File: src/rtl/rom_stream_pkg.sv
// rom_stream_pkg: shared state encoding and default widths for rom_stream_reader.
package rom_stream_pkg;
    typedef enum logic [1:0] {IDLE, RUN, DRAIN} state_t;
    localparam int ROM_DATA_W = 8;
    localparam int ROM_ADDR_W = 3;
endpackage

File: src/rtl/rom_stream_outreg.sv
// rom_stream_outreg: load-gated stream output register; a bare accept empties it.
module rom_stream_outreg
    import rom_stream_pkg::*;
#(
    parameter int DATA_WIDTH = ROM_DATA_W
) (
    input  logic                  clk,
    input  logic                  reset,
    input  logic                  load,
    input  logic                  accept,
    input  logic [DATA_WIDTH-1:0] word,
    input  logic                  word_last,
    output logic [DATA_WIDTH-1:0] data,
    output logic                  valid,
    output logic                  last
);
    always_ff @(posedge clk or posedge reset) begin
        if (reset) begin
            data  <= '0;
            valid <= 1'b0;
            last  <= 1'b0;
        end else if (load) begin
            data  <= word;
            valid <= 1'b1;
            last  <= word_last;
        end else if (accept) begin
            valid <= 1'b0;
            last  <= 1'b0;
        end
    end
endmodule

File: src/rtl/rom_stream_reader.sv
// rom_stream_reader: walks an async ROM over an inclusive, wrapping address range and streams the words.
// Optional ROM_STREAM_LOOP_EN adds a loop input that restarts the range instead of finishing.
module rom_stream_reader
    import rom_stream_pkg::*;
#(
    parameter int DATA_WIDTH = ROM_DATA_W,
    parameter int ADDR_WIDTH = ROM_ADDR_W
) (
    input  logic                  clk,
    input  logic                  reset,
    input  logic                  start,
    input  logic [ADDR_WIDTH-1:0] start_addr,
    input  logic [ADDR_WIDTH-1:0] last_addr,
`ifdef ROM_STREAM_LOOP_EN
    input  logic                  loop,
`endif
    output logic [ADDR_WIDTH-1:0] rom_addr,
    input  logic [DATA_WIDTH-1:0] rom_q,
    output logic [DATA_WIDTH-1:0] out_data,
    output logic                  out_valid,
    input  logic                  out_ready,
    output logic                  out_last,
    output logic                  busy,
    output logic                  done
);
    state_t                state;
    logic [ADDR_WIDTH-1:0] addr_reg, last_reg, start_reg;
    logic                  loop_en, at_last, load, accept;
`ifdef ROM_STREAM_LOOP_EN
    assign loop_en = loop;
`else
    assign loop_en = 1'b0;
`endif
    assign at_last  = addr_reg == last_reg;
    assign load     = !out_valid || out_ready;
    assign accept   = out_valid && out_ready;
    assign rom_addr = addr_reg;
    assign busy     = state != IDLE;
    always_ff @(posedge clk or posedge reset) begin
        if (reset) begin
            state     <= IDLE;
            addr_reg  <= '0;
            last_reg  <= '0;
            start_reg <= '0;
            done      <= 1'b0;
        end else begin
            // a pass completes whenever its final word is taken, in RUN (looping) or DRAIN
            done <= accept && out_last;
            case (state)
                IDLE: if (start) begin
                    addr_reg  <= start_addr;
                    last_reg  <= last_addr;
                    start_reg <= start_addr;
                    state     <= RUN;
                end
                RUN: if (load) begin
                    if (!at_last) addr_reg <= addr_reg + 1'b1;
                    else if (loop_en) addr_reg <= start_reg;
                    else state <= DRAIN;
                end
                DRAIN: if (accept) state <= IDLE;
                default: state <= IDLE;
            endcase
        end
    end
    rom_stream_outreg #(.DATA_WIDTH(DATA_WIDTH)) u_outreg (
        .clk       (clk),
        .reset     (reset),
        .load      (state == RUN && load),
        .accept    (accept),
        .word      (rom_q),
        .word_last (at_last),
        .data      (out_data),
        .valid     (out_valid),
        .last      (out_last)
    );
endmodule

File: config.mk
export PLATFORM = ihp-sg13g2
export DESIGN_NAME = rom_stream_reader
export DESIGN_NICKNAME = d
export VERILOG_FILES = /design/src/rtl/rom_stream_pkg.sv /design/src/rtl/rom_stream_outreg.sv /design/src/rtl/rom_stream_reader.sv
export SDC_FILE = /design/constraint.sdc
export NUM_CORES = 1
export LEC_CHECK = 0
export ABC_AREA = 1
export BUFFER_PORTS_ARGS = -buffer_cell sg13g2_buf_4
export CORE_AREA = 20 20 83 86
export DETAILED_ROUTE_END_ITERATION = 10
export DIE_AREA = 0 0 103 106
export GPL_TIMING_DRIVEN = 0
export PLACE_DENSITY = 0.75
export SLEW_MARGIN = 20
export SYNTH_ARGS = -nofsm -noshare
export SYNTH_HDL_FRONTEND = slang
export SYNTH_SLANG_ARGS = --single-unit
File: constraint.sdc
create_clock -name clk -period 1.2 [get_ports clk]
set_clock_uncertainty 0.1 [all_clocks]
set_input_delay 0.18 -clock clk [delete_from_list [all_inputs] [get_ports clk]]
set_output_delay 0.18 -clock clk [all_outputs]
set_load 0.01 [all_outputs]
# Yosys cells after proc, flatten, opt, wreduce, memory -nomap -nowiden

Cells that the tools add are included.

Register bits: 19
Output and inout bits: 15

Add/subtract/negate cells: 1
Equal/unequal tests: 8
Multiplexer cells: 12
Reductions and logical operators: 12

Operators with widths:

| kind                                                | number |
|---|---|
| inequality test 2 bit, second input constant        | 5 |
| two-way mux 3 bit                                   | 3 |
| two-way mux 2 bit                                   | 4 |
| AND reduction 4 bit                                 | 2 |
| one-hot mux 2 bit (3 select lines)                  | 1 |
| one-hot mux 3 bit (2 select lines)                  | 1 |
| nonzero test 2 bit                                  | 3 |
| adder 3 x 1 -> 3 bit, second input constant         | 1 |
| equality test 3 bit                                 | 1 |
| logical AND 1 bit                                   | 3 |
| two-way mux 1 bit                                   | 3 |
| equality test 2 x 1 -> 1 bit, second input constant | 1 |
| equality test 2 bit, second input constant          | 1 |
| logical NOT 2 bit                                   | 1 |
| AND reduction 2 bit                                 | 1 |
| logical NOT 1 bit                                   | 1 |
| logical OR 1 bit                                    | 1 |

# Logic depth before layout (Yosys ltp)

Gate-level depths: netlist of run 1.

Depth in word-level cells: 4
Gate-level depth with buffers: 8
Gate-level depth less buffers: 7

# Cells and area by module

From an unflattened synthesis of run 1, not the netlist that was laid out.

Cell total of the unflattened synthesis: 101
Area, all modules: 1,712.8 um^2

Modules (own cells, without submodules):

| module            | instances | cells an instance | area an instance (um^2) |
|---|---|---|---|
| rom_stream_reader | 1         | 58                | 905.4 |
| rom_stream_outreg | 1         | 43                | 807.4 |

# Worst setup path before layout of run 1

No wires, ideal clock.

Path type: register to register
From: register u_outreg.valid
To: register addr_reg[0], in the netlist rom_addr[0]
Setup time: 0.120 ns
Arrival: 0.699 ns
Required time: 0.980 ns
Setup slack: 0.282 ns
Stages on the path, launching flop included: 9
Period minus slack after synthesis: 0.918 ns
Path through: dfrbpq_1 -> nand2_2 -> nand2_2 -> nand2_2 -> buf_8 -> nand2_2 -> nand2_2 -> nand2_1 -> nand2_1

Word-level cells in the longest chain between the ends: 4

RTL lines:

| what                            | line                    | text |
|---|---|---|
| start, declared                 | rom_stream_outreg.sv:14 | `output logic valid,` |
| start signal, assigned          | rom_stream_outreg.sv:20 | `valid <= 1'b0;` |
| start signal, assigned          | rom_stream_outreg.sv:24 | `valid <= 1'b1;` |
| start signal, assigned          | rom_stream_outreg.sv:27 | `valid <= 1'b0;` |
| logical NOT 1 bit               | rom_stream_reader.sv:35 | `assign load = !out_valid \|\| out_ready;` |
| logical OR 1 bit                | rom_stream_reader.sv:35 |  |
| inequality test 2 bit (no line) | n/a                     |  |
| AND reduction 4 bit (no line)   | n/a                     |  |
| end signal, assigned            | rom_stream_reader.sv:51 | `addr_reg <= start_addr;` |
| end signal, assigned            | rom_stream_reader.sv:57 | `if (!at_last) addr_reg <= addr_reg + 1'b1;` |
| end signal, assigned            | rom_stream_reader.sv:58 | `else if (loop_en) addr_reg <= start_reg;` |
| end, declared                   | rom_stream_reader.sv:27 | `logic [ADDR_WIDTH-1:0] addr_reg, last_reg, start_reg;` |

Every way passes these cells.
A chain may end at the register's enable or synchronous reset.

# Worst setup path after layout of run 1

From: register state[0]
To: register addr_reg[2], in the netlist rom_addr[2]

Word-level cells in the longest chain between the ends: 3

RTL lines:

| what                                                                         | line                    | text |
|---|---|---|
| start, declared                                                              | rom_stream_reader.sv:26 | `state_t state;` |
| start signal, assigned                                                       | rom_stream_reader.sv:41 | `state <= IDLE;` |
| start signal, assigned                                                       | rom_stream_reader.sv:54 | `state <= RUN;` |
| start signal, assigned                                                       | rom_stream_reader.sv:59 | `else state <= DRAIN;` |
| equality test 2 x 1 -> 1 bit / logical NOT 2 bit (equally long branches)     | rom_stream_reader.sv:49 | `case (state)` |
| inequality test 2 bit (no line) / nonzero test 2 bit (equally long branches) | n/a                     |  |
| AND reduction 4 bit (no line)                                                | n/a                     |  |

Several ways; a longest one is shown, not always the timed one.

==> results.txt, run 1 <==
- IR analysis of the VDD net gives a maximum drop of 0.00433 V.
- WS Path Type: register to register
- Global routing used under 10% of the available tracks.
- Max-slew headroom at the worst pin: 89.1%
- Fraction of power consumed by sequential logic: 52.3%
- In the final design database the tool counted 141 nets.
- After detailed routing, the total wire length is 2930 um.
* Cell breakdown of the critical path: inv_8, nor2_2, nand2_2, buf_8, buf_2, nand2_2, nand2_2, nand2_1, nand2_1
- After detailed routing, the average wire length per cell comes to between 20 and 25 um.
- Total vias in the final route: 648
- Category of the worst setup path launch point: register
* Result of the run: finished clean
- Buffers inserted during clock tree synthesis total 5.
* Total setup violations reported at the end of the flow: 0
* Count of buffer and inverter cells on the critical path: 3
- The clock reaches the later pin of the worst-skew pair after 0.19 ns.
* Number of instances on the worst hold path: 3
- Data arrives at the worst endpoint at 1.09 ns.
- The tree is rooted in a sg13g2_buf_2.
- The longest clock path from root to sink contains 2 buffers.
- Setup repair after global routing left no endpoint under its margin.
* Total internal power: between 1.5 and 2 mW
- The first routing iteration left between 50 and 60 violations.
- CTS tree: done
- Endpoint required time on the critical path: 1.19 ns
- The die covers between 10000 and 15000 sq um.
- Pin slew with the least headroom to its limit: 0.272 ns
* Path category of the worst min-delay check: input pin to register
* Power per standard cell area: 1260 nW/um^2
- Worst hold-check slack: 0.0565 ns
* Final weighted congestion in routability-driven placement: 0.527
- Cell count along the critical path: 9
- The cell area that synthesis handed to floorplanning was 1600 sq um.
- Width of the die: just over 100 um
* Max-fanout violation count: 0
* Per-instance average area after synthesis: 20.0 sq um
* Total Negative Setup Slacks: 0 ns
- Relative contribution of combinational cells to total power: 39.5%
- Entering global routing, the biggest net connects 9 pins.
* Nets in the synthesized netlist: 98
* Min Tclk post-route: between 1 and 1.5 ns
* TAP cells: 0
- Of the total power, the share spent switching nets is between 20% and 30%.
- For this configuration, the core starts out at a cell density of roughly 42%.
* Pins Over Slew Limit: 0
- Aggregate global routing overflow: 0
* Number of flip-flops in the largest register: 8
- Reported net switching power: 738 uW
- In the synthesized netlist, the number of instances is 80.
* Sort of element at the end of the critical path: register
- In the routed design, unresolved DRC markers number 0.
- In this design, the critical path's most frequently occurring cell is sg13g2_nand2_2.
- Of the total power, the clock network draws between 8 and 9%.
* Wire length of the first global-routing pass: approximately 4700 um
- The clock tree synthesis step divided the H-tree into 2 levels.
- The initial antenna violation count was 0.
* Chip height: 106 um
- In this run the worst path has a maximum fanout of 8.
- The analysis attributes to cell leakage a power of approximately 120 nW.
* Most used flip-flop cell after synthesis: sg13g2_dfrbpq_1
- The number of cells on the worst reg-to-reg path is 9.
- In this run, synthesis produced a sequential element count of 19.
* Antenna viol nets, final: 0
- Sink count of the clock tree: 19
* Maximum Capacitance Violations: 0
- Sequential-to-total area share from yosys stat: about three fifths
* Core area: about 3800 sq um
* # port buffers: 32
* Vias in the first global route: 707
- Final period util: approximately 92%
- The largest individual stage delay along the critical path comes from the cell sg13g2_dfrbpq_2.
* Iteration count of the initial detailed-routing pass: 4
- Of the cells placed in the final design, the portion with a size suffix greater than 1 is around two fifths.
* Final design instance area without fill: 2150 sq um
- Distinct cell type count after synthesis: 16
- The HPWL after detailed placement is 2440 um.
- Placed instance area: ~2100 sq um
* Achievable Freq: 0.909 GHz
* Warnings, synthesis: 1
- Total power: around 2.7 mW
* Clk pin slew, worst setup/hold paths: approximately 0.060 ns
- In this design, the largest share of critical-path delay is due to simple AND/OR/NAND/NOR gates.
* Antenna diode count: 0
- From synthesis to final layout, the design area changed by 34.4%.
- Buffers inserted to repair hold after CTS numbered 0.
- Via count normalized by instance count: 5.31
- Number of placement rows: 16
- The hold violation total from the final report is 0.
* Top-Level Pins: 33
- Maximum single-stage delay on the critical path: 0.22 ns
==> layout make-up <==
| class | count | area, sq um |
|---|---|---|
| multi-input cells | 55 | 601 |
| fillers | 208 | 1630 |
| repair buffers | 36 | 495 |
| flip-flops and latches | 19 | 934 |
| clock buffers | 5 | 45.4 |
| inverters | 5 | 41.7 |
| clock inverters | 1 | 5.44 |
| plain buffers | 1 | 23.6 |
==> worst min-delay path: cells and delay by family <==
kind / cells / cell delay [ns]
simple gates: 2 / 0.08
buf+inv: 1 / 0.06
==> through the flow <==
| step | std cells | utilization, % | worst slack, ns |
|---|---|---|---|
| CTS | 122 | 56.8 | 0.0528 |
| floorplan | 80 | - | 0.282 |
| global route | 122 | 56.9 | 0.0113 |
| global placement | 112 | 54.6 | 0.201 |
| detailed placement | 116 | 55.4 | 0.00499 |
| finish | 122 | 56.9 | 0.100 |
==> placed cells by master (no fill, tap or decap), types with 2 or more instances in the layout <==
cell / instances
sg13g2_buf_1: 3
sg13g2_buf_2: 6
sg13g2_buf_4: 32
sg13g2_dfrbpq_1: 17
sg13g2_dfrbpq_2: 2
sg13g2_inv_1: 4
sg13g2_mux2_1: 11
sg13g2_nand2_1: 17
sg13g2_nand2_2: 5
sg13g2_nand2b_1: 2
sg13g2_nand3_1: 8
sg13g2_nor2_2: 2
sg13g2_o21ai_1: 4
sg13g2_xnor2_1: 2
sg13g2_xor2_1: 2
==> metal layers <==
| metal | routed length [um] | GRT usage, % | vias up | part of all wire [%] |
|---|---|---|---|---|
| Metal5 | 0 | 0 | - | 0 |
| Metal4 | 41 | 0 | 0 | 1.4 |
| Metal3 | 1530 | 7.31 | 10 | 52 |
| Metal1 | - | - | 363 | - |
| Metal2 | 1360 | 9.52 | 275 | 47 |
==> logic make-up (layout without fill, tap and decap cells) <==
group                  after synthesis  count (layout)  synth area share [%]
AO/OA/AOI/OAI                        4               4                  2.27
flip-flops                          19              19                  58.3
buffers and inverters                6              48                  4.09
AND/OR/NAND/NOR                     36              36                  19.2
multiplexers                        11              11                  12.5
XOR/XNOR                             4               4                  3.64
==> cell usage after synthesis (2+ instances only) <==
cell type         n  area share, %
sg13g2_nand3_1    8            4.5
sg13g2_xor2_1     2            1.8
sg13g2_inv_1      3            1.0
sg13g2_nand2b_1   2            1.1
sg13g2_nand2_2    5            3.4
sg13g2_xnor2_1    2            1.8
sg13g2_nor2_2     2            1.4
sg13g2_dfrbpq_1  19             58
sg13g2_nand2_1   17            7.7
sg13g2_o21ai_1    4            2.3
sg13g2_mux2_1    11             13
==> power groups by stage <==
stage	registers, mW	logic, mW	clock network [mW]
5_1_grt	1.44	1.18	0.249
2_1_floorplan	1.44	0.631	0
4_1_cts	1.41	1.09	0.228
6_report	1.41	1.07	0.222
3_3_place_gp	1.42	1.05	0
3_5_place_dp	1.43	1.08	0
==> what timing repair did <==
item                                    4_1_cts  5_1_grt
setup buffers                                 0        0
endpoints found under the setup margin        3        3
cloned                                        0        0
gates resized for setup                       1        2
==> final timing paths <==
path                                                start  slack [ns]                      endpoint
worst max-delay path                 state[0]$_DFFE_PP0P_        0.10       rom_addr[2]$_DFFE_PP0P_
worst min-delay path                            out_ready        0.06                done$_DFF_PP0_
worst max register to register       state[0]$_DFFE_PP0P_        0.10       rom_addr[2]$_DFFE_PP0P_
worst min register to register  u_outreg.last$_DFFE_PP0P_        0.20                done$_DFF_PP0_
max in group asynchronous                           reset        0.48  u_outreg.data[1]$_DFFE_PP0P_
min in group asynchronous                           reset        0.23     u_outreg.last$_DFFE_PP0P_
Power figures use the tool's default switching activity.
==> inputs of run 2 (changes only) <==
--- a/config.mk
+++ b/config.mk
@@ -5,13 +5,13 @@
 export SDC_FILE = /design/constraint.sdc
 export NUM_CORES = 1
 export LEC_CHECK = 0
-export ABC_AREA = 1
+export ABC_AREA = 0
 export BUFFER_PORTS_ARGS = -buffer_cell sg13g2_buf_4
 export CORE_AREA = 20 20 83 86
 export DETAILED_ROUTE_END_ITERATION = 10
 export DIE_AREA = 0 0 103 106
 export GPL_TIMING_DRIVEN = 0
-export PLACE_DENSITY = 0.75
+export PLACE_DENSITY = 0.77
 export SLEW_MARGIN = 20
 export SYNTH_ARGS = -nofsm -noshare
 export SYNTH_HDL_FRONTEND = slang
==> results.txt, run 2 <==
- Top-Level Pins: 33
- Cell with the largest stage delay on the worst path: sg13g2_dfrbpq_1
- The flow ran to the end, and the final reports show no timing, DRC or antenna violations.
* Die Area: about 11000 sq um
* TAP cells: 0
- Across every metal layer, demand over resource in global routing totals around 4.3%.
- Metal4 Resource Use GR: 0%
* Fraction of layout instances using a drive strength above 1: 38.2%
- After synthesis, the mean cell area works out to just over 20 sq um.
* Detailed placement HPWL: 2660 um
* Total internal power: 2.00 mW
- Yosys reg bits: 19
- Power per standard cell area: 1220 nW/um^2
- For this run, the slowest stage of the critical path takes 0.20 ns.
- Maximum Capacitance Violations: 0
* Static leakage: 115 nW
- DRT iter0 DRCs: 41
- Ranked by instance count, the synthesized netlist is headed by 19 x sg13g2_dfrbpq_1, 10 x sg13g2_mux2_1, 6 x sg13g2_o21ai_1, 5 x sg13g2_inv_1.
- Width of the die: 103 um
- In this run the standard cell core region covers 3770 sq um.
* Path category of the worst min-delay check: input pin to register
- Routed wire length: about 3200 um
- Category of the worst setup path launch point: register
* Achievable Freq: 0.885 GHz
- The first global-routing pass estimated ~5000 um of wire.
* Clock share of power: 8.0%
* Final period util: 94.1%
- For this run, the number of Yosys warnings is 1.
- After synthesis, the cell types taking the most area are sg13g2_dfrbpq_1 56%, sg13g2_mux2_1 11%, sg13g2_mux2_2 3.6%, sg13g2_o21ai_1 3.3%, sg13g2_xnor2_1 2.6%.
* Setup repair after global routing missed its margin: false
- Pins Over Slew Limit: 0
- Adding up every negative setup slack in the final design gives 0 ns.
- Clock tree synthesis selected as its root buffer the cell sg13g2_buf_2.
- The number of max-fanout violations in the final report was 0.
- Measured along the y axis, the die boundary spans 106 um.
- The worst setup path is of the register to register kind.
- The filler cells instantiated in the layout total 194.
- Cell breakdown of the critical path: buf_8, buf_4, or2_2, and3_2, nand4_1, mux2_1
* Commonest cells after routing, fill and taps aside: 34 x sg13g2_buf_4, 19 x sg13g2_dfrbpq_1, 10 x sg13g2_mux2_1
- Combinational logic is responsible for a little under 40% of the overall power.
- In the final routing, the length of wire on Metal2 measures 1540 um.
* Min Tclk post-route: between 1 and 1.5 ns
* Switching portion of total power: 26.0%
* DRC: 0
- Most used flip-flop cell after synthesis: sg13g2_dfrbpq_1
* Aggregate global routing overflow: 0
* Initial standard-cell utilization of the core: 43.8%
* Number of flip-flops in the largest register: 8
- The pre-antenna-repair detailed-routing pass consisted of 4 iterations.
* Fraction of the core area covered by cells at the end of the flow: 58.7%
- Distinct cell type count after synthesis: 25
- Dividing the detail-routed wire length by the instance count gives 25.7 um.
- Final-report hold violation count: 0
* CTS H-tree depth: 2
- In this run the cell area of the synthesized design comes to about 1700 sq um.
- Sink count of the clock tree: 19
- Cell type with the highest aggregate area in the netlist: sg13g2_dfrbpq_1
- Max FO, Critical Path: 8
- The area growth from synthesis to layout is 33.9%.
* Number of nets in the final layout: 142
- Final weighted congestion in routability-driven placement: 0.540
* Final design instance area without fill: 2210 sq um
- # Post-CTS Setup Buffers: 0
- Register Area: 931 sq um
- Per report_power, the sequential group accounts for a little over half of the total.
- Cell family with the largest share of critical-path delay: simple AND/OR/NAND/NOR gates
- Worst voltage drop across the vdd grid: roughly 0.006 V
- Pin slew with the least headroom to its limit: 0.236 ns
- The count of nets left with antenna violations once routing finished came out at 0.
- Number of placement rows: 16
- In this run the biggest area consumer among cell types represents 56.3% of the synthesized area.
* Sequential-to-total area share from yosys stat: 56.3%
- Clk pin slew, worst setup/hold paths: 0.06 ns
* Most repeated cell in the gate-level netlist after synthesis: sg13g2_dfrbpq_1
* Total power: 2.70 mW
- Global routing used about 7.5% of the available Metal3 tracks.
- Routed wire length on Metal4: 40 um
- Antenna diode count: 0
- At the later pin of the worst-skew pair, clock insertion delay measures 0.19 ns.
- Max Buffers Root-to-Sink: 2
* Largest net degree at the start of global routing: 9
* Max-slew headroom at the worst pin: between 90% and 100%
- CTS tree: done
- Total setup violations reported at the end of the flow: 0
- Global route hottest layer: Metal2
- Metal2 capacity usage during global routing: 10.3%
- At the worst endpoint, the required time is roughly 1.2 ns.
* Initial antenna violation count: 0
- Counting every net in the synthesized netlist gives 98.
* Vias in the first global route: 784
- Using the TritonRoute via totals, the vias-per-cell ratio works out to 5.66.
- Clock tree synthesis inserted a total of 5 buffers.
* Sort of element at the end of the critical path: register
* Critical path arrival: 1.11 ns
- Multi-input combinational cell area: 657 sq um
- Count of buffer and inverter cells on the critical path: 2
- In this run the power spent charging and discharging nets is 704 uW.
- Total Metal3 wirelength after detailed routing: roughly 1600 um
* Placed instance area: 2150 sq um
- For this block, the via count after detailed routing is 696.
- # port buffers: 32
- Leaving out fill and tap cells, the most frequent cell in the layout is sg13g2_buf_4.
- In the synthesized netlist, the number of instances is 80.
[run 2: changes by cell type after synthesis, sizes merged, moves of 2 or more]
cell    change
o21ai       +2
mux2        +2
or2         +3
and3        +3
a221oi      +2
nand2      -18
nor2        +2
xor2        -2
nor2b       +2
nand3       -6
[run 2: timing repair]
item / CTS / global route
gates cloned: 0 / 0
hold buffers: 0 / 0
endpoints found under the setup margin: 1 / 10
resized for setup: 1 / 3
pin swaps: 0 / 1
[run 2: final timing paths]
check / from / slack [ns] / depth (start not counted) / endpoint
max in group asynchronous: reset / 0.47 / 4 / rom_addr[0]$_DFFE_PP0P_
setup reg to reg: state[0]$_DFFE_PP0P_ / 0.07 / 6 / rom_addr[2]$_DFFE_PP0P_
hold reg to reg: u_outreg.last$_DFFE_PP0P_ / 0.22 / 1 / done$_DFF_PP0_
setup / recovery: state[0]$_DFFE_PP0P_ / 0.07 / 6 / rom_addr[2]$_DFFE_PP0P_
min in group asynchronous: reset / 0.23 / 3 / u_outreg.data[5]$_DFFE_PP0P_
hold / removal: out_ready / 0.06 / 2 / done$_DFF_PP0_
[run 2: cell type report]
| cell class | instances | area share (%) |
|---|---|---|
| Buffer | 2 | 1.72 |
| Inverter | 5 | 1.23 |
| Clock buffer | 5 | 2.05 |
| Timing Repair Buffer | 37 | 23.0 |
| Multi-Input combinational cell | 54 | 29.7 |
| Clock inverter | 1 | 0.246 |
| Sequential cell | 19 | 42.0 |
[run 2: logic make-up after synthesis]
group / Yosys count / share of synthesized area (%)
multiplexers: 13 / 14.6
XOR/XNOR: 3 / 2.63
AND/OR/NAND/NOR: 28 / 16.0
buffers and inverters: 7 / 3.95
flip-flops: 19 / 56.3
AO/OA/AOI/OAI: 10 / 6.47
[run 2: routing by layer]
metal	vias to the layer above	share of wire (%)
Metal3	10	50
Metal5	-	0
Metal2	309	49
Metal1	377	-
Metal4	0	1.3
[run 2: power by group through the flow]
| stage | sequential (mW) | clock (mW) | combinational, mW |
|---|---|---|---|
| 2_1_floorplan | 1.44 | 0 | 0.606 |
| 3_3_place_gp | 1.42 | 0 | 1.03 |
| 3_5_place_dp | 1.44 | 0 | 1.07 |
| 4_1_cts | 1.43 | 0.225 | 1.07 |
| 5_1_grt | 1.45 | 0.249 | 1.17 |
| 6_report | 1.42 | 0.216 | 1.07 |
[run 2: per-stage QoR]
step	setup slack (ns)	instances	hold WS (ns)
2_1_floorplan	0.200	80	0.176
3_3_place_gp	0.113	112	0.190
5_1_grt	0.0133	123	0.0439
4_1_cts	0.0298	123	0.0562
6_report	0.0702	123	0.0601
3_5_place_dp	-0.0114	117	0.195
==> inputs of run 3 (changes only) <==
--- a/config.mk
+++ b/config.mk
@@ -11,7 +11,7 @@
 export DETAILED_ROUTE_END_ITERATION = 10
 export DIE_AREA = 0 0 103 106
 export GPL_TIMING_DRIVEN = 0
-export PLACE_DENSITY = 0.77
+export PLACE_DENSITY_LB_ADDON = 0.3
 export SLEW_MARGIN = 20
 export SYNTH_ARGS = -nofsm -noshare
 export SYNTH_HDL_FRONTEND = slang
==> results.txt, run 3 (same netlist as run 2, synthesis figures left out) <==
- The hold violation total from the final report is 0.
- Traced cell by cell, the critical path runs through buf_8, buf_4, or2_2, and3_2, nand4_1, mux2_1.
* Number of instances in the placed design: 117
- TritonCTS buffer count: 5
* Total setup violations reported at the end of the flow: 0
- Critical path arrival: 1.13 ns
- 33 I/O pins were placed.
- Worst voltage drop across the vdd grid: 0.00616 V
- Cell count of the worst reg-to-reg path: 6
- TritonCTS built the clock tree.
* # port buffers: 32
- Power per standard cell area: 1230 nW/um^2
- Max FO, Critical Path: 8
* Commonest cells after routing, fill and taps aside: 34 x sg13g2_buf_4, 18 x sg13g2_dfrbpq_1, 10 x sg13g2_mux2_1
- At the pin with the least slew margin, the transition time is 0.242 ns.
* Reg2reg end: rom_addr[2]$_DFFE_PP0P_
- Antenna diode count: 0
* Initial standard-cell utilization of the core: 43.8%
- Clock-pin slew was measured on the worst setup and hold paths at 0.06 ns.
- In this run the number of H-tree levels came out at 2.
- Pins Over Slew Limit: 0
- Entering global routing, the biggest net connects 9 pins.
- Headroom to the max-slew limit came out at 90.3%.
- For the worst setup path, the data required time is 1.18 ns.
- Broken down by cell family, the worst path's largest delay share belongs to simple AND/OR/NAND/NOR gates.
* Worst hold-check slack: between 0.05 and 0.06 ns
- Max Buffers Root-to-Sink: 2
* Total vias in the final route: 696
- Number of placement rows: 16
- Die Area: ~11000 sq um
* Initial antenna violation count: 0
- The worst hold path was traced through 2 stages.
- DRT iter0 DRCs: 45
- The final critical path takes up 95.4% of the cycle.
- Chip height: approximately 110 um
- The register with the most flip-flops in the layout has 8 of them.
- In this run, post-CTS hold repair placed 0 buffers.
- Placed instance area: 2150 sq um
* Wire length of the first global-routing pass: 5140 um
* Highest signal layer in the routed design: Metal4
- Sort of element at the end of the critical path: register
- Once layout is complete, the cells apart from fillers number 123.
- The startpoint identified for the worst register-to-register timing path is state[0]$_DFFE_PP0P_.
- DRC: 0
- Leading cell type in the layout, fill and taps excluded: sg13g2_buf_4
- Total Metal3 wirelength after detailed routing: 1490 um
* # Post-CTS Setup Buffers: 0
- The tree is rooted in a sg13g2_buf_2.
* Aggregate global routing overflow: 0
- Final weighted congestion in routability-driven placement: 0.547
* Maximum single-stage delay on the critical path: 0.20 ns
- After detailed routing, the total wire length is 3240 um.
- The worst register-to-register path has a setup slack of between 0.05 and 0.06 ns.
- Hold worst-path end: done$_DFF_PP0_
- The tree built by TritonCTS fans out to 19 sinks.
* Max-fanout violation count: 0
- Maximum Capacitance Violations: 0
* Core area: 3770 sq um
- Number of nets in the final layout: 142
- Using the TritonRoute via totals, the vias-per-cell ratio works out to 5.66.
- Wire segments on Metal4 add up to 16 um in the final route.
- The floorplan step set the die width to 103 um.
- Category of the worst setup path launch point: register
- Min Tclk post-route: 1.14 ns
- The later pin in the worst-skew pair is clocked with a latency of approximately 0.19 ns.
- The path class of the tightest hold or removal check is input pin to register.
- Counting buffers and inverters, the worst setup path is 6 cells deep.
- The flow inserted 0 tap cells.
- Static leakage: 115 nW
* Iteration count of the initial detailed-routing pass: 3
- Final design instance area without fill: between 2000 and 2500 sq um
* Fraction of layout instances using a drive strength above 1: 39.0%
- In this run the most critical hold path is launched from out_ready.
- P&R area growth vs syn: 34.0%
- WL Metal2: approximately 1700 um
* Routed len/inst: 26.3 um
* Detailed placement HPWL: 2590 um
- For this run, the total global-route usage over all layers was measured as roughly 4.4%.
* Cell with the largest stage delay on the worst path: sg13g2_dfrbpq_2
- Count of buffer and inverter cells on the critical path: 2
* Antenna viol nets, final: 0
- Setup repair after global routing left no endpoint under its margin.
* Total Negative Setup Slacks: 0 ns
- The flow ran to the end, and the final reports show no timing, DRC or antenna violations.
- The critical path is of the register to register type.
- Achievable Freq: 0.873 GHz
- Vias in the first global route: 782
==> run 3: timing repair <==
action | in CTS | in global routing
setup endpoints to repair | 1 | 10
hold endpoints to repair | 0 | 0
gates resized for setup | 2 | 3
pin swaps | 1 | 1
==> run 3: worst reg2reg max path: stages (launching register included) <==
cell	delay, ns
sg13g2_dfrbpq_2	0.20
sg13g2_buf_8	0.07
sg13g2_buf_4	0.10
sg13g2_or2_2	0.09
sg13g2_and3_2	0.16
sg13g2_nand4_1	0.15
sg13g2_mux2_1	0.16
==> run 3: power breakdown <==
| group | switching [mW] | internal, mW |
|---|---|---|
| Combinational | 0.439 | 0.650 |
| Sequential | 0.156 | 1.27 |
| Clock | 0.135 | 0.0853 |
| Total | 0.729 | 2.00 |
==> run 3: worst max-delay path by stage <==
stage / slack, ns / start / end
4_1_cts: 0.01 / state[0]$_DFFE_PP0P_ / rom_addr[2]$_DFFE_PP0P_
6_report: 0.06 / state[0]$_DFFE_PP0P_ / rom_addr[2]$_DFFE_PP0P_
3_3_place_gp: 0.12 / state[0]$_DFFE_PP0P_ / u_outreg.data[1]$_DFFE_PP0P_
2_1_floorplan: 0.20 / state[0]$_DFFE_PP0P_ / rom_addr[2]$_DFFE_PP0P_
5_1_grt: 0.003 / state[0]$_DFFE_PP0P_ / rom_addr[2]$_DFFE_PP0P_
3_5_place_dp: -0.04 / state[0]$_DFFE_PP0P_ / rom_addr[2]$_DFFE_PP0P_
==> run 3: final cells by class <==
| type | instances | area, sq um |
|---|---|---|
| multi-input combinational | 54 | 657 |
| inverter | 5 | 27.2 |
| timing repair buffer | 37 | 510 |
| fill | 190 | 1560 |
| sequential | 19 | 933 |
| clock inverter | 1 | 5.44 |
| clock buffer | 5 | 45.4 |
| buffer | 2 | 38.1 |
==> run 3: per-stage QoR <==
| step | power (mW) | utilization (%) | setup WS (ns) |
|---|---|---|---|
| floorplan | 2.04 | - | 0.200 |
| global placement | 2.46 | 56.1 | 0.124 |
| detailed placement | 2.51 | 57.1 | -0.0399 |
| CTS | 2.74 | 58.5 | 0.0115 |
| global route | 2.88 | 58.7 | 0.00254 |
| finish | 2.73 | 58.7 | 0.0550 |
==> run 3: per-layer routing <==
layer	global-route usage [%]	vias up
Metal1	-	379
Metal2	11.4	313
Metal3	6.98	4
Metal4	0	0
Metal5	0	-
